==> config.mk <==
export PLATFORM = asap7
export DESIGN_NAME = jtkicker_romarb
export DESIGN_NICKNAME = d
export VERILOG_FILES = /design/src/rtl/jtkicker_romarb_pkg.sv /design/src/rtl/jtkicker_romarb_slot.sv /design/src/rtl/jtkicker_romarb.sv
export SDC_FILE = /design/constraint.sdc
export NUM_CORES = 1
export LEC_CHECK = 0
export ABC_CLOCK_PERIOD_IN_PS = 340
export BUFFER_PORTS_ARGS = -buffer_cell BUFx3_ASAP7_75t_R
export CAP_MARGIN = 10
export CORE_UTILIZATION = 30
export CORNER = BC
export DETAILED_ROUTE_END_ITERATION = 8
export GPL_TIMING_DRIVEN = 0
export PLACE_DENSITY = 0.55
export SYNTH_ARGS = -nofsm -noshare
export SYNTH_HDL_FRONTEND = slang
export SYNTH_SLANG_ARGS = --single-unit
==> constraint.sdc <==
# times in ps, capacitances in fF
create_clock -name clk -period 340 [get_ports clk]
set_input_delay 51 -clock clk [delete_from_list [all_inputs] [get_ports clk]]
set_output_delay 51 -clock clk [all_outputs]
set_load 2 [all_outputs]
==> src/rtl/jtkicker_romarb_pkg.sv <==
// rtl/jtkicker_romarb_pkg.sv - shared types and constants for the two-client ROM arbiter
// Contents:
//   state_t        arbiter FSM encoding (IDLE, ISSUE, WAIT)
//   CL_SCR/CL_OBJ  client index constants
//   AW_*           address widths of the shared ROM port and of each client
//   rom_word()     region offset plus zero-extended client word address, modulo 2^AW_ROM
package jtkicker_romarb_pkg;

    typedef enum logic [1:0] {
        IDLE  = 2'd0,
        ISSUE = 2'd1,
        WAIT  = 2'd2
    } state_t;

    localparam int CL_SCR = 0;
    localparam int CL_OBJ = 1;

    localparam int AW_ROM = 15;
    localparam int AW_SCR = 13;
    localparam int AW_OBJ = 14;

    // Wraps silently: an offset near the top of the ROM space folds back to 0.
    function automatic logic [AW_ROM-1:0] rom_word(input logic [AW_ROM-1:0] offset,
                                                   input logic [AW_OBJ-1:0] addr);
        return offset + {{(AW_ROM-AW_OBJ){1'b0}}, addr};
    endfunction

endpackage

==> src/rtl/jtkicker_romarb_slot.sv <==
// rtl/jtkicker_romarb_slot.sv - one-entry fetch cache for a single ROM client
// Ports:
//   clk, rst_n            clock, asynchronous active-low reset
//   cs, addr              live client request and word address
//   load                  one-cycle strobe from the arbiter: fetch for this client finished
//   load_addr, load_data  address captured at grant and word returned by the SDRAM
//   data                  cached word
//   ok                    cached word belongs to the current addr and the client is requesting
//   pending               client is requesting something not in the cache
module jtkicker_romarb_slot
    import jtkicker_romarb_pkg::*;
#(
    parameter int AW = AW_SCR
) (
    input  logic          clk,
    input  logic          rst_n,
    input  logic          cs,
    input  logic [AW-1:0] addr,
    input  logic          load,
    input  logic [AW-1:0] load_addr,
    input  logic [31:0]   load_data,
    output logic [31:0]   data,
    output logic          ok,
    output logic          pending
);

    logic [AW-1:0] last_addr;
    logic          valid;
    logic          hit;

    always_ff @(posedge clk or negedge rst_n) begin
        if (!rst_n) begin
            last_addr <= '0;
            valid     <= 1'b0;
            data      <= '0;
        end else if (load) begin
            // Stored under the address seen at grant, so a mid-fetch address
            // change leaves hit low and the client fetches again.
            last_addr <= load_addr;
            valid     <= 1'b1;
            data      <= load_data;
        end
    end

    // Combinational against the live addr: ok falls in the same cycle addr moves.
    assign hit     = valid && (addr == last_addr);
    assign ok      = cs && hit;
    assign pending = cs && !hit;

endmodule

==> src/rtl/jtkicker_romarb.sv <==
// rtl/jtkicker_romarb.sv - scroll/object arbiter sharing one 32-bit SDRAM ROM port
// Ports:
//   clk, rst_n                 48 MHz clock, asynchronous active-low reset
//   scr_cs, scr_addr           scroll tile fetcher request (level) and word address
//   scr_data, scr_ok           scroll fetched word and its valid flag
//   obj_cs, obj_addr           object fetcher request (level) and word address
//   obj_data, obj_ok           object fetched word and its valid flag
//   rom_cs, rom_addr           SDRAM request and word address, held until rom_ok
//   rom_data, rom_ok           SDRAM returned word and its valid strobe
//   busy                       FSM is not in IDLE
module jtkicker_romarb
    import jtkicker_romarb_pkg::*;
#(
    parameter logic [14:0] SCR_OFFSET = 15'h0000,
    parameter logic [14:0] OBJ_OFFSET = 15'h2000,
    parameter int          STARVE     = 4
) (
    input  logic              clk,
    input  logic              rst_n,
    input  logic              scr_cs,
    input  logic [AW_SCR-1:0] scr_addr,
    output logic [31:0]       scr_data,
    output logic              scr_ok,
    input  logic              obj_cs,
    input  logic [AW_OBJ-1:0] obj_addr,
    output logic [31:0]       obj_data,
    output logic              obj_ok,
    output logic              rom_cs,
    output logic [AW_ROM-1:0] rom_addr,
    input  logic [31:0]       rom_data,
    input  logic              rom_ok,
    output logic              busy
);

    state_t            state, state_nx;
    logic              scr_pend, obj_pend;
    logic              start, done, pick_obj;
    logic              gnt;
    logic [AW_OBJ-1:0] cap_addr;
    logic [3:0]        starve_cnt;

    jtkicker_romarb_slot #(.AW(AW_SCR)) u_scr (
        .clk       (clk),
        .rst_n     (rst_n),
        .cs        (scr_cs),
        .addr      (scr_addr),
        .load      (done && (gnt == 1'(CL_SCR))),
        .load_addr (cap_addr[AW_SCR-1:0]),
        .load_data (rom_data),
        .data      (scr_data),
        .ok        (scr_ok),
        .pending   (scr_pend)
    );

    jtkicker_romarb_slot #(.AW(AW_OBJ)) u_obj (
        .clk       (clk),
        .rst_n     (rst_n),
        .cs        (obj_cs),
        .addr      (obj_addr),
        .load      (done && (gnt == 1'(CL_OBJ))),
        .load_addr (cap_addr),
        .load_data (rom_data),
        .data      (obj_data),
        .ok        (obj_ok),
        .pending   (obj_pend)
    );

    always_ff @(posedge clk or negedge rst_n) begin
        if (!rst_n) state <= IDLE;
        else        state <= state_nx;
    end

    always_comb begin
        state_nx = state;
        start    = 1'b0;
        done     = 1'b0;
        pick_obj = 1'b0;
        case (state)
            IDLE: begin
                if (scr_pend || obj_pend) begin
                    start    = 1'b1;
                    // Scroll wins ties unless the object side has been passed over STARVE times.
                    pick_obj = obj_pend && (!scr_pend || starve_cnt == 4'(STARVE));
                    state_nx = ISSUE;
                end
            end
            // rom_ok here may still belong to the previous address, so it is not looked at.
            ISSUE: state_nx = WAIT;
            WAIT: begin
                if (rom_ok) begin
                    done     = 1'b1;
                    state_nx = IDLE;
                end
            end
            default: state_nx = IDLE;
        endcase
    end

    always_ff @(posedge clk or negedge rst_n) begin
        if (!rst_n) begin
            rom_cs     <= 1'b0;
            rom_addr   <= '0;
            gnt        <= 1'(CL_SCR);
            cap_addr   <= '0;
            starve_cnt <= '0;
        end else begin
            if (start) begin
                rom_cs <= 1'b1;
                gnt    <= pick_obj;
                if (pick_obj) begin
                    cap_addr   <= obj_addr;
                    rom_addr   <= rom_word(OBJ_OFFSET, obj_addr);
                    starve_cnt <= '0;
                end else begin
                    cap_addr <= {1'b0, scr_addr};
                    rom_addr <= rom_word(SCR_OFFSET, {1'b0, scr_addr});
                    if (obj_pend) starve_cnt <= starve_cnt + 4'd1;
                end
            end
            if (done) rom_cs <= 1'b0;
        end
    end

    assign busy = (state != IDLE);

endmodule

==> asap7_excerpts/config.mk <==
# Some lines of asap7/config.mk
# The design's config.mk overrides what is set with ?=.
export DONT_USE_CELLS          = *x1p*_ASAP7* *xp*_ASAP7*
export DONT_USE_CELLS          += SDF* ICG*
export PLACE_DENSITY ?= 0.60
export MIN_ROUTING_LAYER       ?= M2
export MIN_CLK_ROUTING_LAYER   ?= M4
export MAX_ROUTING_LAYER       ?= M7
==> asap7_excerpts/tech.lef <==
# Some lines of asap7/lef/asap7_tech_1x_201209.lef
LAYER M1
  TYPE ROUTING ;
  DIRECTION VERTICAL ;
  PITCH 0.036 ;
  WIDTH 0.018 ;
END M1
LAYER M2
  TYPE ROUTING ;
  DIRECTION HORIZONTAL ;
  WIDTH 0.018 ;
  PITCH 0.045 0.036 ;
END M2
LAYER M3
  TYPE ROUTING ;
  DIRECTION VERTICAL ;
  PITCH 0.036 ;
  WIDTH 0.018 ;
END M3
LAYER M4
  TYPE ROUTING ;
  DIRECTION HORIZONTAL ;
  PITCH 0.048 ;
  WIDTH 0.024 ;
END M4
LAYER M5
  TYPE ROUTING ;
  DIRECTION VERTICAL ;
  PITCH 0.048 ;
  WIDTH 0.024 ;
END M5
LAYER M6
  TYPE ROUTING ;
  DIRECTION HORIZONTAL ;
  PITCH 0.064 ;
  WIDTH 0.032 ;
END M6
LAYER M7
  TYPE ROUTING ;
  DIRECTION VERTICAL ;
  PITCH 0.064 ;
  WIDTH 0.032 ;
  TYPE ROUTING ;
  DIRECTION VERTICAL ;
END M7
# Some lines of asap7/lef/asap7sc7p5t_28_R_1x_220121a.lef
SITE asap7sc7p5t
  CLASS CORE ;
  SIZE 0.054 BY 0.270 ;
END asap7sc7p5t
==> asap7_excerpts/setRC.tcl <==
# Some lines of asap7/setRC.tcl
# Resistance in kohm and capacitance in fF, per um of wire. Final timing uses extracted values instead.
set_layer_rc -layer M2 -resistance 4.62311E-02 -capacitance 1.84542E-01
set_layer_rc -layer M3 -resistance 3.63251E-02 -capacitance 1.53955E-01
set_layer_rc -layer M4 -resistance 2.03083E-02 -capacitance 1.89434E-01
set_layer_rc -layer M5 -resistance 1.93005E-02 -capacitance 1.71593E-01
set_layer_rc -layer M6 -resistance 1.18619E-02 -capacitance 1.76146E-01
set_layer_rc -layer M7 -resistance 1.25311E-02 -capacitance 1.47030E-01
set_wire_rc -signal -resistance 3.23151E-02 -capacitance 1.73323E-01
set_wire_rc -clock -resistance 5.13971E-02 -capacitance 1.44549E-01
==> asap7_excerpts/cells.lib <==
/* An excerpt, not the whole library; the values are those that the flow read. It holds, for a
   selection of cell families, the type with the most total area after synthesis of run 1. Some
   cells of the worst setup path after layout of run 1 are included. Some of that path's arcs have
   their delay table, in full. The other tables are samples, cut to their first index points. Units
   and nominal conditions, the same in each file, are given once. Everything else is left out. */
/* asap7/lib/NLDM/asap7sc7p5t_AO_RVT_FF_nldm_211120.lib.gz */
library (asap7sc7p5t_AO_RVT_FF_nldm_211120) {
  delay_model : table_lookup;
  capacitive_load_unit (1,ff);
  leakage_power_unit : "1pW";
  time_unit : "1ps";
  voltage_unit : "1V";
  nom_temperature : 0;
  nom_voltage : 0.77;
  operating_conditions (PVT_0P77V_0C) {
    process : 1;
    temperature : 0;
    voltage : 0.77;
  }
  cell (AO21x1_ASAP7_75t_R) {
    area : 0.08748;
    leakage_power () {
      value : 82.0151;
    }
    pin (Y) {
      direction : output;
      function : "(A1 * A2) + (B)";
      max_capacitance : 46.08;
    }
    pin (A1) {
      direction : input;
      capacitance : 0.620008;
      rise_capacitance : 0.620008;
      fall_capacitance : 0.611597;
    }
    pin (A2) {
      direction : input;
      capacitance : 0.634173;
      rise_capacitance : 0.634173;
      fall_capacitance : 0.634001;
    }
    pin (B) {
      direction : input;
      capacitance : 0.634463;
      rise_capacitance : 0.626818;
      fall_capacitance : 0.634463;
    }
  }
}
/* asap7/lib/NLDM/asap7sc7p5t_INVBUF_RVT_FF_nldm_220122.lib.gz */
library (asap7sc7p5t_INVBUF_RVT_FF_nldm_211120) {
  cell (INVx1_ASAP7_75t_R) {
    area : 0.04374;
    leakage_power () {
      value : 32.6162;
    }
    pin (Y) {
      direction : output;
      function : "!A";
      max_capacitance : 46.08;
    }
    pin (A) {
      direction : input;
      capacitance : 0.683716;
      rise_capacitance : 0.683678;
      fall_capacitance : 0.683716;
    }
  }
}
/* asap7/lib/NLDM/asap7sc7p5t_SIMPLE_RVT_FF_nldm_211120.lib.gz */
library (asap7sc7p5t_SIMPLE_RVT_FF_nldm_250407) {
  lu_table_template (delay_template_7x7) {
    variable_1 : input_net_transition;
    variable_2 : total_output_net_capacitance;
  }
  cell (AND3x1_ASAP7_75t_R) {
    area : 0.08748;
    cell_leakage_power : 64.4823;
    leakage_power () {
      value : 64.4823;
    }
    pin (Y) {
      direction : output;
      function : "(A * B * C)";
      max_capacitance : 46.08;
    }
    pin (A) {
      direction : input;
      capacitance : 0.653322;
      rise_capacitance : 0.652422;
      fall_capacitance : 0.653322;
    }
    pin (B) {
      direction : input;
      capacitance : 0.612447;
      rise_capacitance : 0.612447;
      fall_capacitance : 0.601276;
    }
    pin (C) {
      direction : input;
      capacitance : 0.645417;
      rise_capacitance : 0.645417;
      fall_capacitance : 0.633478;
    }
  }
  cell (NOR2x1_ASAP7_75t_R) {
    area : 0.08748;
    pin (Y) {
      direction : output;
      function : "(!A * !B)";
      max_capacitance : 46.08;
      timing () {
        related_pin : "B";
        timing_sense : negative_unate;
        timing_type : combinational;
        cell_rise (delay_template_7x7) {
          index_1 ("5, 10, 20, 40, 80, 160, 320");
          index_2 ("0.72, 1.44, 2.88, 5.76, 11.52, 23.04, 46.08");
          values ( \
            "5.97304, 7.93538, 11.7201, 19.1487, 33.8854, 63.3077, 122.093", \
            "7.35075, 9.4301, 13.2457, 20.7021, 35.4657, 64.9064, 123.721", \
            "9.11875, 11.9025, 16.3684, 23.8618, 38.6546, 68.128, 126.977", \
            "11.4874, 15.1058, 20.9371, 30.0901, 45.1159, 74.5354, 133.43", \
            "14.5919, 19.3293, 27.0275, 39.0425, 57.5385, 87.6138, 146.398", \
            "18.7822, 24.9336, 34.8863, 50.7146, 75.1764, 112.421, 172.605", \
            "24.3169, 32.3296, 45.2711, 65.9873, 98.0907, 147.468, 222.148" \
          );
        }
      }
    }
    pin (A) {
      direction : input;
      capacitance : 1.08944;
      rise_capacitance : 1.05275;
      fall_capacitance : 1.08944;
    }
    pin (B) {
      direction : input;
      capacitance : 1.10419;
      rise_capacitance : 1.10419;
      fall_capacitance : 1.10223;
    }
  }
  cell (OR4x1_ASAP7_75t_R) {
    area : 0.10206;
    pin (Y) {
      direction : output;
      function : "(A) + (B) + (C) + (D)";
      max_capacitance : 46.08;
      timing () {
        related_pin : "C";
        timing_sense : positive_unate;
        timing_type : combinational;
        cell_fall (delay_template_7x7) {
          index_1 ("5, 10, 20, 40, 80, 160, 320");
          index_2 ("0.72, 1.44, 2.88, 5.76, 11.52, 23.04, 46.08");
          values ( \
            "25.011, 27.8934, 32.5978, 40.5182, 54.6336, 81.568, 134.871", \
            "25.9044, 28.7735, 33.4832, 41.4054, 55.5268, 82.4623, 135.765", \
            "27.6714, 30.5369, 35.2469, 43.1719, 57.2928, 84.2386, 137.544", \
            "30.6466, 33.6204, 38.3894, 46.3987, 60.5524, 87.5018, 140.802", \
            "35.292, 38.3431, 43.2666, 51.441, 65.8672, 92.9728, 146.29", \
            "43.4682, 46.7068, 51.8352, 60.2463, 74.8031, 102.075, 155.58", \
            "58.0273, 61.5575, 67.1063, 75.9418, 90.8791, 118.162, 171.656" \
          );
        }
      }
    }
    pin (A) {
      direction : input;
      capacitance : 0.65693;
      rise_capacitance : 0.65693;
      fall_capacitance : 0.65538;
    }
    pin (B) {
      direction : input;
      capacitance : 0.613645;
      rise_capacitance : 0.602144;
      fall_capacitance : 0.613645;
    }
    pin (C) {
      direction : input;
      capacitance : 0.612334;
      rise_capacitance : 0.599666;
      fall_capacitance : 0.612334;
    }
    pin (D) {
      direction : input;
      capacitance : 0.630443;
      rise_capacitance : 0.61667;
      fall_capacitance : 0.630443;
    }
  }
}
/* asap7/lib/NLDM/asap7sc7p5t_SEQ_RVT_FF_nldm_220123.lib */
library (asap7sc7p5t_SEQ_RVT_FF_nldm_220123) {
  lu_table_template (delay_template_7x7) {
    variable_1 : input_net_transition;
    variable_2 : total_output_net_capacitance;
  }
  power_lut_template (passive_power_template_7x1) {
    variable_1 : input_transition_time;
  }
  cell (DFFASRHQNx1_ASAP7_75t_R) {
    area : 0.37908;
    leakage_power () {
      value : 190.671;
    }
    pin (QN) {
      direction : output;
      function : "IQN";
      max_capacitance : 46.08;
      timing () {
        related_pin : "CLK";
        timing_sense : non_unate;
        timing_type : rising_edge;
        cell_rise (delay_template_7x7) {
          index_1 ("5, 10, 20, 40, 80, 160, 320");
          index_2 ("0.72, 1.44, 2.88, 5.76, 11.52, 23.04, 46.08");
          values ( \
            "36.9439, 40.4758, 46.3054, 55.9834, 72.4464, 103.23, 163.707", \
            "38.459, 42.001, 47.8334, 57.5094, 74.0094, 104.727, 165.441", \
            "41.1668, 44.7092, 50.5411, 60.2201, 76.7139, 107.432, 168.159", \
            "45.1073, 48.6359, 54.4694, 64.1477, 80.6348, 111.372, 172.001", \
            "50.24, 53.786, 59.6159, 69.2883, 85.7843, 116.456, 177.253", \
            "56.9003, 60.432, 66.263, 75.9417, 92.3965, 123.158, 183.723", \
            "64.9872, 68.507, 74.3301, 83.9773, 100.474, 131.281, 191.669" \
          );
        }
      }
    }
    pin (CLK) {
      direction : input;
      capacitance : 0.503152;
      rise_capacitance : 0.503152;
      fall_capacitance : 0.502958;
      internal_power () {
        when : "(!D * !RESETN * !SETN * !QN)";
        rise_power (passive_power_template_7x1) {
          index_1 ("5, 10, 20");
          values ( \
            "0.3345, 0.32966, 0.324972" \
          );
        }
      }
    }
    pin (D) {
      direction : input;
      capacitance : 0.623429;
      rise_capacitance : 0.623429;
      fall_capacitance : 0.620511;
    }
    pin (RESETN) {
      direction : input;
      capacitance : 0.802909;
      rise_capacitance : 0.802909;
      fall_capacitance : 0.800303;
    }
    pin (SETN) {
      direction : input;
      capacitance : 1.16446;
      rise_capacitance : 1.16211;
      fall_capacitance : 1.16446;
    }
    ff (IQN,IQNN) {
      clear : "!SETN";
      clocked_on : "CLK";
      next_state : "!D";
      preset : "!RESETN";
    }
  }
}
Yosys cells after proc, flatten, opt, wreduce, memory -nomap -nowiden:

Index checks and enable logic that the tools add are counted.

* register bits after elaboration: 130
* output and inout port bits: 83
* word-level logic and storage cells: 57
* bits of input ports: 64

* eq/ne operators: 7
* reduce and logical (&&, ||, !) cells: 20
* $add $sub $neg: 2
* mux-type cells: 15
* bitwise operators: 1

Operators by type and width (count)
* 14-bit by 14-bit adder with 15-bit output, first input constant: 1
* 15-bit 2-to-1 mux: 1
* 14-bit equality test: 1
* 14-bit 2-to-1 mux: 1
* 13-bit equality test: 1
* 1-bit logical AND: 9
* 1-bit 2-to-1 mux: 8
* 4-bit 2-to-1 mux: 2
* 2-bit one-hot mux with 3 select lines: 1
* 2-bit nonzero test: 3
* 4-bit by 1-bit adder with 4-bit output, second input constant: 1
* 4-bit by 3-bit equality test with 1-bit output, second input constant: 1
* 2-bit 2-to-1 mux: 2
* 2-bit != test, second input constant: 2
* 2-bit AND reduction: 2
* 1-bit logical NOT: 3
* 2-bit by 1-bit equality test with 1-bit output, second input constant: 1
* 2-bit equality test, second input constant: 1
* 2-bit logical NOT: 1
* 1-bit logical OR: 2
* 1-bit NOT: 1

Depth between registers and ports, before layout:

Gate-level depths: netlist of run 1.

* depth in word-level cells: 11
* depth in mapped cells: 8
* depth with buffers taken out: 7

By module:

Synthesis of run 1 repeated with hierarchy kept, for this count alone.

* cell total of the unflattened synthesis: 539
* area, all modules: 80.890 µm²

By module, submodules not included
* jtkicker_romarb_slot at u_obj: area each 31.260 µm², cells an instance 208, seq. area each 17.817 µm², times used 1
* jtkicker_romarb_slot at u_scr: area each 30.472 µm², cells an instance 201, seq. area each 17.438 µm², times used 1
* jtkicker_romarb: area each 19.158 µm², cells an instance 130, seq. area each 8.719 µm², times used 1

Least setup slack after synthesis of run 1:

No wires, ideal clock.

* path type: input-to-reg
* start: input scr_addr[8]
* end: register rom_addr[0]
* required time: 325.2 ps
* arrival time: 233.7 ps
* buffers on the path: 1
* stages: 8
* setup slack: 91.6 ps
* library setup time: 14.8 ps
* cell sequence: XNOR2x2 > OR4x1 > OR5x1 > OA31x2 > AND3x1 > NOR2x1 > BUFx6f > AO222x2

* cells in the longest elaborated chain, start to end: 10
* elaborated cells on any way between the ends: 13
* those cells by class: eq/ne (1); mux (5); reduce/logical (7)

RTL lines
* start: declaration: RTL line jtkicker_romarb.sv:21 `input logic [AW_SCR-1:0] scr_addr,`
* 13-bit equality test *: RTL line jtkicker_romarb_slot.sv:46 `assign hit = valid && (addr == last_addr);`
* 1-bit logical AND *: RTL line jtkicker_romarb_slot.sv:46
* 1-bit logical NOT *: RTL line jtkicker_romarb_slot.sv:48 `assign pending = cs && !hit;`
* 1-bit logical AND *: RTL line jtkicker_romarb_slot.sv:48
* 1-bit logical NOT: RTL line jtkicker_romarb.sv:83 `pick_obj = obj_pend && (!scr_pend || starve_cnt == 4'(STARVE));`
* 1-bit logical OR: RTL line jtkicker_romarb.sv:83
* 1-bit logical AND: RTL line jtkicker_romarb.sv:83
* 1-bit 2-to-1 mux: RTL line jtkicker_romarb.sv:80 `if (scr_pend || obj_pend) begin`
* 1-bit 2-to-1 mux: RTL line jtkicker_romarb.sv:78 `case (state)`
* 15-bit 2-to-1 mux: RTL line jtkicker_romarb.sv:110 `if (pick_obj) begin`
* end signal: assignment: RTL line jtkicker_romarb.sv:112 `rom_addr <= rom_word(OBJ_OFFSET, obj_addr);`
* end signal: assignment: RTL line jtkicker_romarb.sv:116 `rom_addr <= rom_word(SCR_OFFSET, {1'b0, scr_addr});`
* end: declaration: RTL line jtkicker_romarb.sv:29 `output logic [AW_ROM-1:0] rom_addr,`

Every way passes the cells marked *; elsewhere a longest branch is shown, timed or not.
A chain may end at the register's enable or synchronous reset.

Worst setup path in the final report of run 1:

* start: register u_scr.last_addr[2]
* end: output scr_ok

* cells in the longest elaborated chain, start to end: 3

RTL lines
* start: declaration: RTL line jtkicker_romarb_slot.sv:27 `logic [AW-1:0] last_addr;`
* start signal: assignment: RTL line jtkicker_romarb_slot.sv:39 `last_addr <= load_addr;`
* 13-bit equality test: RTL line jtkicker_romarb_slot.sv:46
* 1-bit logical AND: RTL line jtkicker_romarb_slot.sv:46
* 1-bit logical AND: RTL line jtkicker_romarb_slot.sv:47 `assign ok = cs && hit;`
* end: declaration: RTL line jtkicker_romarb.sv:23 `output logic scr_ok,`

No other way between the ends.

Cells and area after synthesis of run 1, for the excerpt's cell types:

Instances and area
* DFFASRHQNx1: count 116, total area 43.973 µm²
* AO21x1: count 74, total area 6.474 µm²
* AND3x1: count 66, total area 5.774 µm²
* INVx1: count 91, total area 3.980 µm²
* NOR2x1: count 11, total area 0.962 µm²
* OR4x1: count 7, total area 0.714 µm²
* types not in the excerpt (22): count 145, total area 15.980 µm²
* total: count 510, total area 77.857 µm²

Cell delays on the worst setup path of the routed design of run 1:

Extracted parasitics: loads include the wires, and delays are computed at the effective capacitance, not at the whole load.

* path type: reg-to-output
* launch clock arrival: 61.7 ps

Arcs
* DFFASRHQNx1: arc CLK->QN, edges rise->rise, wire delay to the input 0.0 ps, input transition 12.9 ps, fanout 2, load 2.26 fF, arc delay 46.1 ps
* XNOR2x2: arc A->Y, edges rise->fall, wire delay to the input 0.1 ps, input transition 23.8 ps, fanout 1, load 0.89 fF, arc delay 27.8 ps
* OR4x1: arc C->Y, edges fall->fall, wire delay to the input 0.1 ps, input transition 7.2 ps, fanout 1, load 1.40 fF, arc delay 28.0 ps
* OR5x1: arc E->Y, edges fall->fall, wire delay to the input 0.2 ps, input transition 13.6 ps, fanout 2, load 1.94 fF, arc delay 37.8 ps
* OR3x4: arc C->Y, edges fall->fall, wire delay to the input 0.1 ps, input transition 18.3 ps, fanout 1, load 1.52 fF, arc delay 34.9 ps
* NOR2x1: arc B->Y, edges fall->rise, wire delay to the input 0.3 ps, input transition 12.1 ps, fanout 1, load 1.37 fF, arc delay 9.7 ps
* BUFx3: arc A->Y, edges rise->rise, wire delay to the input 0.2 ps, input transition 12.7 ps, fanout 1, load 2.28 fF, arc delay 14.7 ps

* arrival time: 261.9 ps
* required time: 289.0 ps
* setup slack: 27.1 ps

==> summary.md, run 1 <==
| Metric | Value |
|---|---|
| Compound-Gate Fraction of Synth Area | 17.1% |
| Deepest clock path buffer count | 2 |
| Placeable Area | 255 um^2 |
| Final net count | 858 |
| Max-Cap Viols | 0 |
| Total inserted antenna cells | 0 |
| Die area | 328 um^2 |
| Worst path bufs/invs | 1 |
| Synthesized cell area | 77.9 um^2 |
| Leak pwr | 51.4 nW |
| Layout Utilization | 41.2% |
| Worst Reg-to-Reg Cells | 8 |
| CTS tree | done |
| Post-synthesis xor/xnor area fraction | 3.91% |
| Critical path type | flip-flop to output port |
| Synth cell types | 28 |
| CTS Buf Count | 17 |
| Total I/O pin count | 147 |
| Power Dens Cells | 26800 nW/um^2 |
| Max stage delay on crit path | 46 ps |
| Most frequent cells in the layout | 147 x BUFx3, 116 x DFFASRHQNx1, 116 x TIEHIx1, 91 x INVx1, 74 x AO21x1 |
| Num rows | 59 |
| Hold violation count in the final report | 0 |
| Worst-path cell chain | XNOR2x2, OR4x1, OR5x1, OR3x4, NOR2x1, BUFx3 |
| Startpoint types | flip-flop |
| Horiz. Die Dim | 18.1 um |
| Final HPWL DP | 1490 um |
| Synthesized area per cell | 0.153 um^2 |
| DR WL/cell | 2.18 um |
| Worst Path Arrival | 262 ps |
| Adder-Cell Fraction of Synth Area | 0% |
| Setup_tns | 0 ps |
| Tmin final | 313 ps |
| Outcome | finished, final reports clean |
| Post-synth top flop | DFFASRHQNx1 |
| FFs w/ async S/R, synth | 100% |
| GPL Wtd Cong | 0.528 |
| Worst Path Max Fanout | 2 |
| Seq/Total Area, Yosys | 56.5% |
| Clock Latency Late Sink | 62 ps |
| Fin area | 105 um^2 |
| Placed Area | 99.7 um^2 |
| Post_cts resized | 0 |
| Yosys top cell by area | DFFASRHQNx1 |
| Crit path from | u_scr.last_addr[2] |
| R2r startpoint | u_scr.last_addr[2] |
| Die height | 18.1 um |
| Worst Hold Slack | 3.16 ps |
| Vias | 5882 |
| Setup Skew | 4.08 ps |
| Initial Utilization | 30.5% |
| Worst path slowest cell | DFFASRHQNx1 |
| Routed wire length | 2010 um |
| Vias per cell | 6.36 |
| Largest net degree at the start of global routing | 55 |
| Worst R2R Setup Slack | 63 ps |
| HP Start | obj_addr[13] |
| Post-Synthesis Cells | 510 |
| Simple-gate share of the synthesized area | 14.3% |
| Drt pass-1 iters | 4 |
| Layout area overhead | 35.2% |
| CP top delay family | simple AND/OR/NAND/NOR gates |
| Fraction of layout cells with a size suffix above 1 | 34.8% |
| DRC errors left | 0 |
| Maximum vdd drop | 0.00630 V |
| H-Tree Depth | 4 |
| Slew headroom | 72.0% |
| Clk Tree Root Cell | BUFx4 |
| Gr ovfl total | 0 |
| Unrepaired setup endpoints after global routing | no |
| Fill cell count | 1367 |
| ANT nets after route | 0 |
| Largest family of logic cells by synthesized area | compound AO/OA/AOI/OAI gates |
| Port Buf Inserts | 146 |
| Tightest Hold Check Type | input port to flip-flop |
| Top area cells in the synthesized netlist | DFFASRHQNx1 56%, AO21x1 8.3%, AND3x1 7.4%, INVx1 5.1%, OA21x2 3.9% |
| Gr usage total | 7.45% |
| # setup viols final | 0 |
| Vias in the first global route | 5277 |
| First-pass GRT wire length | 2990 um |
| Commonest non-fill, non-tap cell in the layout | BUFx3 |
| Post-synth top area share | 56.5% |
| Synth warn | 1 |
| Starting DRT DRC Count | 107 |
| Part of the cycle the worst path needs | 92.0% |
| Worst path depth | 6 |
| Critical Path End Type | output port |
| CTS Sinks | 116 |
| Final Slew Violations | 0 |
| Worst slew pin tran | 89.5 ps |
| Fmax | 3200 MHz |
| WHS Path Cells | 2 |
| Clock slew at reported path FFs | 13 ps |
| #FFs+latches synth | 116 |
| Required time at the worst-slack endpoint | 289 ps |
worst paths after layout:
check                                  to
max                                scr_ok
min                          rom_addr[14]
max reg2reg                  rom_addr[11]
min reg2reg                   u_scr.valid
max in group asynchronous             gnt
min in group asynchronous  u_scr.data[27]
worst reg2reg max path: stages (launching register included):
cell,delay (ps)
DFFASRHQNx1,46
XNOR2x2,28
OR4x1,28
OR5x1,38
OA31x2,22
AND2x2,20
NOR2x1,25
BUFx3,28
AO222x2,26
metrics by stage:
step	total power [mW]	worst slack [ps]	std cells
2_1_floorplan	1.80	91.6	625
3_3_place_gp	2.21	52.0	889
3_5_place_dp	2.21	51.9	891
4_1_cts	2.84	26.5	924
5_1_grt	2.92	19.9	925
6_report	2.82	27.1	925
kinds of logic after synthesis:
logic type,count (synthesis)
DFF,116
xor gates and xnor gates,19
buffers and inverters,121
other,1
AOI/OAI and AO/OA,128
and+or+nand+nor,125
cell usage after synthesis, types with 3 or more instances:
cell type    number
AO22x1            3
XNOR2x2          19
OR4x1             7
OA21x2           30
AO222x2          13
NAND2x1          32
AO21x1           74
BUFx2            26
INVx1            91
DFFASRHQNx1     116
AND3x1           66
OR3x1             3
NOR2x1           11
power breakdown:
group / switching, mW / internal, mW / total (mW)
registers: 0.124 / 0.843 / 0.967
clock network: 0.254 / 0.377 / 0.631
logic: 0.580 / 0.646 / 1.23
layout make-up:
class / instances / area [um^2] / area share [%]
Tie cell: 116 / 5.07 / 4.82
Timing Repair Buffer: 150 / 13.6 / 12.9
Tap cell: 118 / 3.44 / 3.27
Sequential cell: 116 / 44.0 / 41.8
Multi-Input combinational cell: 272 / 27.5 / 26.1
Buffer: 29 / 2.27 / 2.16
Clock inverter: 11 / 1.04 / 0.984
Inverter: 92 / 4.05 / 3.85
Clock buffer: 21 / 4.30 / 4.09
routing by layer:
layer | vias up | wire [um] | track usage, %
M1 | 2138 | - | -
M2 | 3320 | 839 | 18.2
M3 | 351 | 913 | 14.0
M4 | 73 | 193 | 2.52
M5 | 0 | 67 | 2.05
M6 | 0 | 0 | 0
M7 | - | 0 | 0
sequential cells by signal (all words and copies together) (netlist names):
signal	count
u_obj.data	32
u_scr.data	32
rom_addr	15
u_obj.last_addr	14
u_scr.last_addr	13
starve_cnt	4
state	2
gnt	1
rom_cs	1
u_obj.valid	1
u_scr.valid	1
repair_timing:
item	4_1_cts	5_1_grt
hold endpoints to repair	10	1
endpoints found under the setup margin	0	0
hold buffers	1	1
setup buffers	0	0
(Power assumes the default switching activity.)
==> inputs of run 2 (changes only) <==
--- a/config.mk
+++ b/config.mk
@@ -5,9 +5,9 @@
 export SDC_FILE = /design/constraint.sdc
 export NUM_CORES = 1
 export LEC_CHECK = 0
-export ABC_CLOCK_PERIOD_IN_PS = 340
+export ABC_CLOCK_PERIOD_IN_PS = 390
 export BUFFER_PORTS_ARGS = -buffer_cell BUFx3_ASAP7_75t_R
-export CAP_MARGIN = 10
+export CAP_MARGIN = 20
 export CORE_UTILIZATION = 30
 export CORNER = BC
 export DETAILED_ROUTE_END_ITERATION = 8
==> constraint.sdc (replaced) <==
# times in ps, capacitances in fF
create_clock -name clk -period 390 [get_ports clk]
set_input_delay 58.5 -clock clk [delete_from_list [all_inputs] [get_ports clk]]
set_output_delay 58.5 -clock clk [all_outputs]
set_load 2 [all_outputs]
==> run 2 against run 1 <==
  * Sequential power decreased by 13%
  * Register-to-register slack improved by 50 ps
  * Worst setup slack improved by 42 ps
  * Via count increased by 0.12%
  * Critical path depth unchanged
  * Hold slack improved by 5.0 ps
  * Clock power decreased by 13%
  * First-iteration DRC count decreased by 2.8%
  * Combinational power decreased by 13%
  * Cell count decreased by 0.11%
  * Cell area about the same
  * Utilization about the same
==> summary.md, run 2 (synthesis gave the netlist of run 1 again) <==
| Metric | Value |
|---|---|
| Maximum vdd drop | 0.00549 V (-13%) |
| CTS Sinks | 116 (unchanged) |
| Final HPWL DP | 1490 um (unchanged) |
| Num rows | 59 (unchanged) |
| Largest registers | u_obj.data: 32 flops, u_scr.data: 32 flops, rom_addr: 15 flops |
| Die area | 328 um^2 (unchanged) |
| Vias in the first global route | 5277 (unchanged) |
| Worst path bufs/invs | 1 (unchanged) |
| Post_cts resized | 0 (unchanged) |
| Commonest non-fill, non-tap cell in the layout | BUFx3 |
| Max-Cap Viols | 0 (unchanged) |
| Worst Path Max Fanout | 2 (unchanged) |
| Fill cell count | 1367 (unchanged) |
| Combinational power share | 43.4% (about the same) |
| Worst R2R Setup Slack | 113 ps (+50 ps) |
| DRC errors left | 0 (unchanged) |
| CTS Buf Count | 17 (unchanged) |
| Fraction of layout cells with a size suffix above 1 | 34.7% (-0.081 points) |
| Worst Hold Slack | 8.20 ps (+5.04 ps) |
| Unrepaired setup endpoints after global routing | no |
| Worst Path Arrival | 262 ps (about the same) |
| CP top delay family | simple AND/OR/NAND/NOR gates |
| Register share of total power | 34.2% (about the same) |
| Setup Skew | 4.08 ps (-0.00388 ps) |
| Worst Reg-to-Reg Cells | 8 (unchanged) |
| Drt pass-1 iters | 4 (unchanged) |
| Final Slew Violations | 0 (unchanged) |
| Gr ovfl total | 0 (unchanged) |
| # setup viols final | 0 (unchanged) |
| Horiz. Die Dim | 18.1 um (unchanged) |
| CTS tree | done |
| Layout area overhead | 35.1% (about the same) |
| Tmin final | 320 ps |
| Power, Total | 2.46 mW (-13%) |
| R2r startpoint | u_scr.last_addr[2] |
| Most frequent cells in the layout | 147 x BUFx3, 116 x DFFASRHQNx1, 116 x TIEHIx1, 91 x INVx1, 74 x AO21x1 |
| Outcome | finished, final reports clean |
| Hold violation count in the final report | 0 (unchanged) |
| Critical Path End Type | output port |
| Port Buf Inserts | 146 (unchanged) |
| Power Dens Cells | 23400 nW/um^2 (-13%) |
| Placeable Area | 255 um^2 (unchanged) |
| H-Tree Depth | 4 (unchanged) |
| GPL Wtd Cong | 0.528 (unchanged) |
| Deepest clock path buffer count | 2 (unchanged) |
| Critical path type | flip-flop to output port |
| Setup_tns | 0 ps (unchanged) |
| Total I/O pin count | 147 (unchanged) |
| Vias | 5889 (+0.12%) |
| Switching share of total power | 33.9% (about the same) |
| Fmax | 3120 MHz |
| Leak pwr | 51.3 nW (about the same) |
| Routing usage on M4 | 2.52% (unchanged) |
| Psw | 0.835 mW (-13%) |
| Clock Latency Late Sink | 62 ps (about the same) |
| Largest net degree at the start of global routing | 55 (unchanged) |
| M2 Usage GRT | 18.2% (unchanged) |
| Vias per cell | 6.37 (+0.23%) |
| Setup Fix Bufs, Post-CTS | 0 (unchanged) |
| Initial Utilization | 30.5% (unchanged) |
| Max stage delay on crit path | 46 ps (about the same) |
| Routed wire length | 2020 um (about the same) |
| Worst slew pin tran | 86.9 ps (-2.64 ps) |
| ANT nets after route | 0 (unchanged) |
| DR WL/cell | 2.18 um (+0.21%) |
| Part of the cycle the worst path needs | 82.2% |
| Starting DRT DRC Count | 104 (-2.8%) |
| Final net count | 857 (-0.12%) |
| Clk pwr share | 22.3% (about the same) |
| Required time at the worst-slack endpoint | 332 ps (+43 ps) |
| Layout Utilization | 41.2% (about the same) |
| Worst-path cell chain | XNOR2x2, OR4x1, OR5x1, OR3x4, NOR2x1, BUFx3 |
| GRT busiest layer | M2 |
| Startpoint types | flip-flop |
| Gr usage total | 7.45% (unchanged) |
| Slew headroom | 72.9% (+0.82 points) |
| Tightest Hold Check Type | input port to asynchronous set/reset pin |
| Worst path slowest cell | DFFASRHQNx1 |
| Die height | 18.1 um (unchanged) |
| Total inserted antenna cells | 0 (unchanged) |
| Internal | 1.63 mW (-13%) |
| Clock slew at reported path FFs | 13 ps (about the same) |
| Clk Tree Root Cell | BUFx4 |
| Worst flop-to-flop path endpoint | rom_addr[11] |
| First-pass GRT wire length | 2990 um (unchanged) |
| M3 usage | 14.0% (unchanged) |
## run 2: cell types whose count changed in the layout (fill, tap and decap cells not counted), sizes merged
cell  previous run  this run
BUF            200       199
## run 2: power by group through the flow
stage                     combinational (mW)  sequential [mW]  clock (mW)
final                                   1.07            0.843       0.550
after global routing                    1.12            0.854       0.571
after CTS                               1.08            0.844       0.557
after detailed placement                1.08            0.852           0
after global placement                  1.07            0.852           0
after floorplan                        0.731            0.842           0
## run 2: worst max-delay path by stage
stage	start	end	slack, ps	cells after the start
finish	u_scr.last_addr[2]	scr_ok	70	6
global placement	scr_addr[8]	rom_addr[10]	94	9
CTS	u_scr.last_addr[8]	scr_ok	69	6
global route	u_scr.last_addr[2]	scr_ok	62	6
detailed placement	scr_addr[8]	rom_addr[11]	94	9
floorplan	scr_addr[8]	rom_addr[0]	134	8
## run 2: metal layers
layer,wire length [um],vias up,share of wire (%)
M1,-,2136,-
M3,910,359,45
M4,196,78,9.7
M7,0,-,0
M6,0,0,0
M5,66,0,3.3
M2,843,3316,42
## run 2: what timing repair did
item,in CTS,in global routing
endpoints found under the setup margin,0,0
hold endpoints to repair,10,0
hold buffers,1,0
## run 2: area by class of cell
cell class              instances  area (um^2)  share of cell area, %
plain buffers                  29         2.27                   2.16
clock buffers                  21         4.30                   4.09
clock inverters                11         1.04                  0.984
inverters                      92         4.05                   3.85
multi-input cells             272         27.5                   26.2
flip-flops and latches        116         44.0                   41.8
well taps                     118         3.44                   3.27
tie cells                     116         5.07                   4.83
repair buffers                149         13.5                   12.8
## run 2: metrics by stage
| step | setup slack, ps | std cells | area [um^2] |
|---|---|---|---|
| after CTS | 69.0 | 924 | 105 |
| after detailed placement | 94.4 | 891 | 99.7 |
| after global placement | 94.5 | 889 | 99.1 |
| after floorplan | 134 | 625 | 82.9 |
| after global routing | 62.4 | 924 | 105 |
| final | 69.5 | 924 | 105 |
## run 2: worst register-to-register path, stage by stage, from the launching register on
cell         delay, ps
DFFASRHQNx1         46
XNOR2x2             28
OR4x1               28
OR5x1               38
OA31x2              22
AND2x2              20
NOR2x1              25
BUFx3               28
AO222x2             26
==> inputs of run 3 (changes only) <==
--- a/config.mk
+++ b/config.mk
@@ -5,7 +5,7 @@
 export SDC_FILE = /design/constraint.sdc
 export NUM_CORES = 1
 export LEC_CHECK = 0
-export ABC_CLOCK_PERIOD_IN_PS = 390
+export ABC_CLOCK_PERIOD_IN_PS = 330
 export BUFFER_PORTS_ARGS = -buffer_cell BUFx3_ASAP7_75t_R
 export CAP_MARGIN = 20
 export CORE_UTILIZATION = 30
==> constraint.sdc (replaced) <==
# times in ps, capacitances in fF
create_clock -name clk -period 330 [get_ports clk]
set_input_delay 49.5 -clock clk [delete_from_list [all_inputs] [get_ports clk]]
set_output_delay 49.5 -clock clk [all_outputs]
set_load 2 [all_outputs]
==> run 3 against run 2 <==
  * Flip-flop and latch count is the same
  * Global-route usage is essentially flat
  * Cell area grew 0.21%
  * Register-to-register slack lost 61 ps
  * Utilization grew 0.086 points
  * Non-clock buffer count grew 3
  * Cell count grew 0.32%
  * Critical path type unchanged
  * Critical endpoint unchanged
  * Largest power group unchanged
==> summary.md, run 3 (synthesis gave the netlist of run 1 again) <==
| Metric | Value |
|---|---|
| Outcome | finished, final reports clean |
| Tightest Hold Check Type | input port to flip-flop |
| GPL Wtd Cong | 0.528 (unchanged) |
| Gr ovfl total | 0 (unchanged) |
| Routed wire length | 2020 um (+0.30%) |
| Largest net degree at the start of global routing | 55 (unchanged) |
| Worst Path Arrival | 261 ps (about the same) |
| # setup viols final | 0 (unchanged) |
| Power, Total | 2.91 mW (+18%) |
| Layout area overhead | 35.3% |
| Final HPWL DP | 1490 um (unchanged) |
| Final net count | 860 (+0.35%) |
| Power Dens Cells | 27600 nW/um^2 (+18%) |
| Most frequent cells in the layout | 147 x BUFx3, 116 x DFFASRHQNx1, 116 x TIEHIx1, 91 x INVx1, 74 x AO21x1 |
| H-Tree Depth | 4 (unchanged) |
| Critical path type | flip-flop to output port |
| WL M2 | 842 um (-0.12%) |
| Fraction of layout cells with a size suffix above 1 | 35.0% (+0.24 points) |
| Vias per cell | 6.37 (about the same) |
| DR WL/cell | 2.18 um (about the same) |
| Final Slew Violations | 0 (unchanged) |
| Register share of total power | 34.2% (about the same) |
| Drt pass-1 iters | 4 (unchanged) |
| Worst-path cell chain | XNOR2x2, OR4x1, OR5x1, OR3x4, NOR2x1, BUFx3 |
| Startpoint types | flip-flop |
| Worst slew pin tran | 101 ps (+14.1 ps) |
| Worst Path Max Fanout | 2 (unchanged) |
| Initial Utilization | 30.5% (unchanged) |
| Commonest non-fill, non-tap cell in the layout | BUFx3 |
| Port Buf Inserts | 146 (unchanged) |
| Maximum vdd drop | 0.00649 V (+18%) |
| Largest registers | u_obj.data: 32 flops, u_scr.data: 32 flops, rom_addr: 15 flops |
| Critical Path End Type | output port |
| CTS Buf Count | 17 (unchanged) |
| CTS tree | done |
| Unrepaired setup endpoints after global routing | no |
| Required time at the worst-slack endpoint | 281 ps (-51 ps) |
| Worst path slowest cell | DFFASRHQNx1 |
| CTS Sinks | 116 (unchanged) |
| Fill cell count | 1367 (unchanged) |
| Tmin final | 311 ps |
| CP top delay family | simple AND/OR/NAND/NOR gates |
| Vias in the first global route | 5298 (+0.40%) |
| Die height | 18.1 um (unchanged) |
| Fmax | 3220 MHz |
| Gr usage total | 7.47% (+0.015 points) |
| Max stage delay on crit path | 46 ps (about the same) |
| Total inserted antenna cells | 0 (unchanged) |
| Setup_tns | 0 ps (unchanged) |
| Switching share of total power | 33.9% (about the same) |
| DRC errors left | 0 (unchanged) |
| Post_cts resized | 0 (unchanged) |
| M3 routed WL | 919 um (+0.99%) |
| Part of the cycle the worst path needs | 94.2% |
| Num rows | 59 (unchanged) |
| Starting DRT DRC Count | 113 (+8.7%) |
| Clock slew at reported path FFs | 13 ps (about the same) |
| Area taken by multi-input logic gates | 27.5 um^2 (unchanged) |
| Vias | 5905 (+0.27%) |
| Internal | 1.92 mW (+18%) |
| FF/Latch Area | 44.0 um^2 (unchanged) |
| Hold violation count in the final report | 0 (unchanged) |
| Setup Skew | 4.05 ps (-0.0253 ps) |
| Psw | 0.987 mW (+18%) |
| Clock Latency Late Sink | 62 ps (about the same) |
| Horiz. Die Dim | 18.1 um (unchanged) |
| Deepest clock path buffer count | 2 (unchanged) |
| M4 WL | 192 um (-2.0%) |
| Clk pwr share | 22.3% (about the same) |
| Clk Tree Root Cell | BUFx4 |
| Combinational power share | 43.5% (about the same) |
| Die area | 328 um^2 (unchanged) |
| First-pass GRT wire length | 3000 um (+0.17%) |
| Max-Cap Viols | 0 (unchanged) |
| Placeable Area | 255 um^2 (unchanged) |
| Leak pwr | 51.5 nW (+0.25%) |
| Slew headroom | 68.4% (-4.4 points) |
| Total I/O pin count | 147 (unchanged) |
| ANT nets after route | 0 (unchanged) |
| Worst path bufs/invs | 1 (unchanged) |
run 3: power by group through the flow:
stage	sequential (mW)	clock, mW	combinational [mW]
2_1_floorplan	0.995	0	0.863
6_report	0.996	0.649	1.26
3_5_place_dp	1.01	0	1.27
5_1_grt	1.01	0.675	1.33
4_1_cts	0.997	0.658	1.28
3_3_place_gp	1.01	0	1.27
run 3: path summary, 6_finish.rpt:
check,from,endpoint,slack (ps),cells past startpoint
worst max-delay path,u_scr.last_addr[2],scr_ok,19,6
worst min-delay path,rom_ok,state[1],4,3
worst max register to register,u_scr.last_addr[2],rom_addr[11],52,8
worst min register to register,u_scr.valid,u_scr.valid,37,1
max in group asynchronous,rst_n,gnt,255,4
min in group asynchronous,rst_n,u_obj.data[0],12,3
run 3: per-stage QoR:
step / util, % / hold WS, ps / instances / instance area (um^2) / setup slack [ps]
after floorplan: - / 32.6 / 625 / 82.9 / 83.1
after global placement: 38.8 / 37.1 / 889 / 99.1 / 43.5
after detailed placement: 39.0 / 36.3 / 891 / 99.7 / 43.4
after CTS: 41.2 / 0.670 / 926 / 105 / 18.0
after global routing: 41.2 / 0.924 / 927 / 105 / 11.4
final: 41.2 / 3.84 / 927 / 105 / 19.1
run 3: final cells by class:
class                           instances  share of cell area [%]
Sequential cell                       116                    41.7
Inverter                               92                    3.85
Clock inverter                         11                   0.982
Multi-Input combinational cell        272                    26.1
Clock buffer                           21                    4.08
Tie cell                              116                    4.82
Buffer                                 29                    2.16
Timing Repair Buffer                  152                    13.0
Tap cell                              118                    3.27
run 3: layer usage:
metal | track usage (%) | share of wire [%]
M2 | 18.2 | 42
M4 | 2.53 | 9.5
M5 | 2.07 | 3.3
M7 | 0 | 0
M6 | 0 | 0
M3 | 14.0 | 45
run 3: worst min-delay path, delay by kind of cell:
family,cells,cell delay (ps)
AO/OA/AOI/OAI,1,5
buffers and inverters,1,10
AND/OR/NAND/NOR,1,12
run 3: what timing repair did:
item / CTS / global route
hold buffers: 3 / 1
setup buffers: 0 / 0
endpoints found under the hold margin: 10 / 1
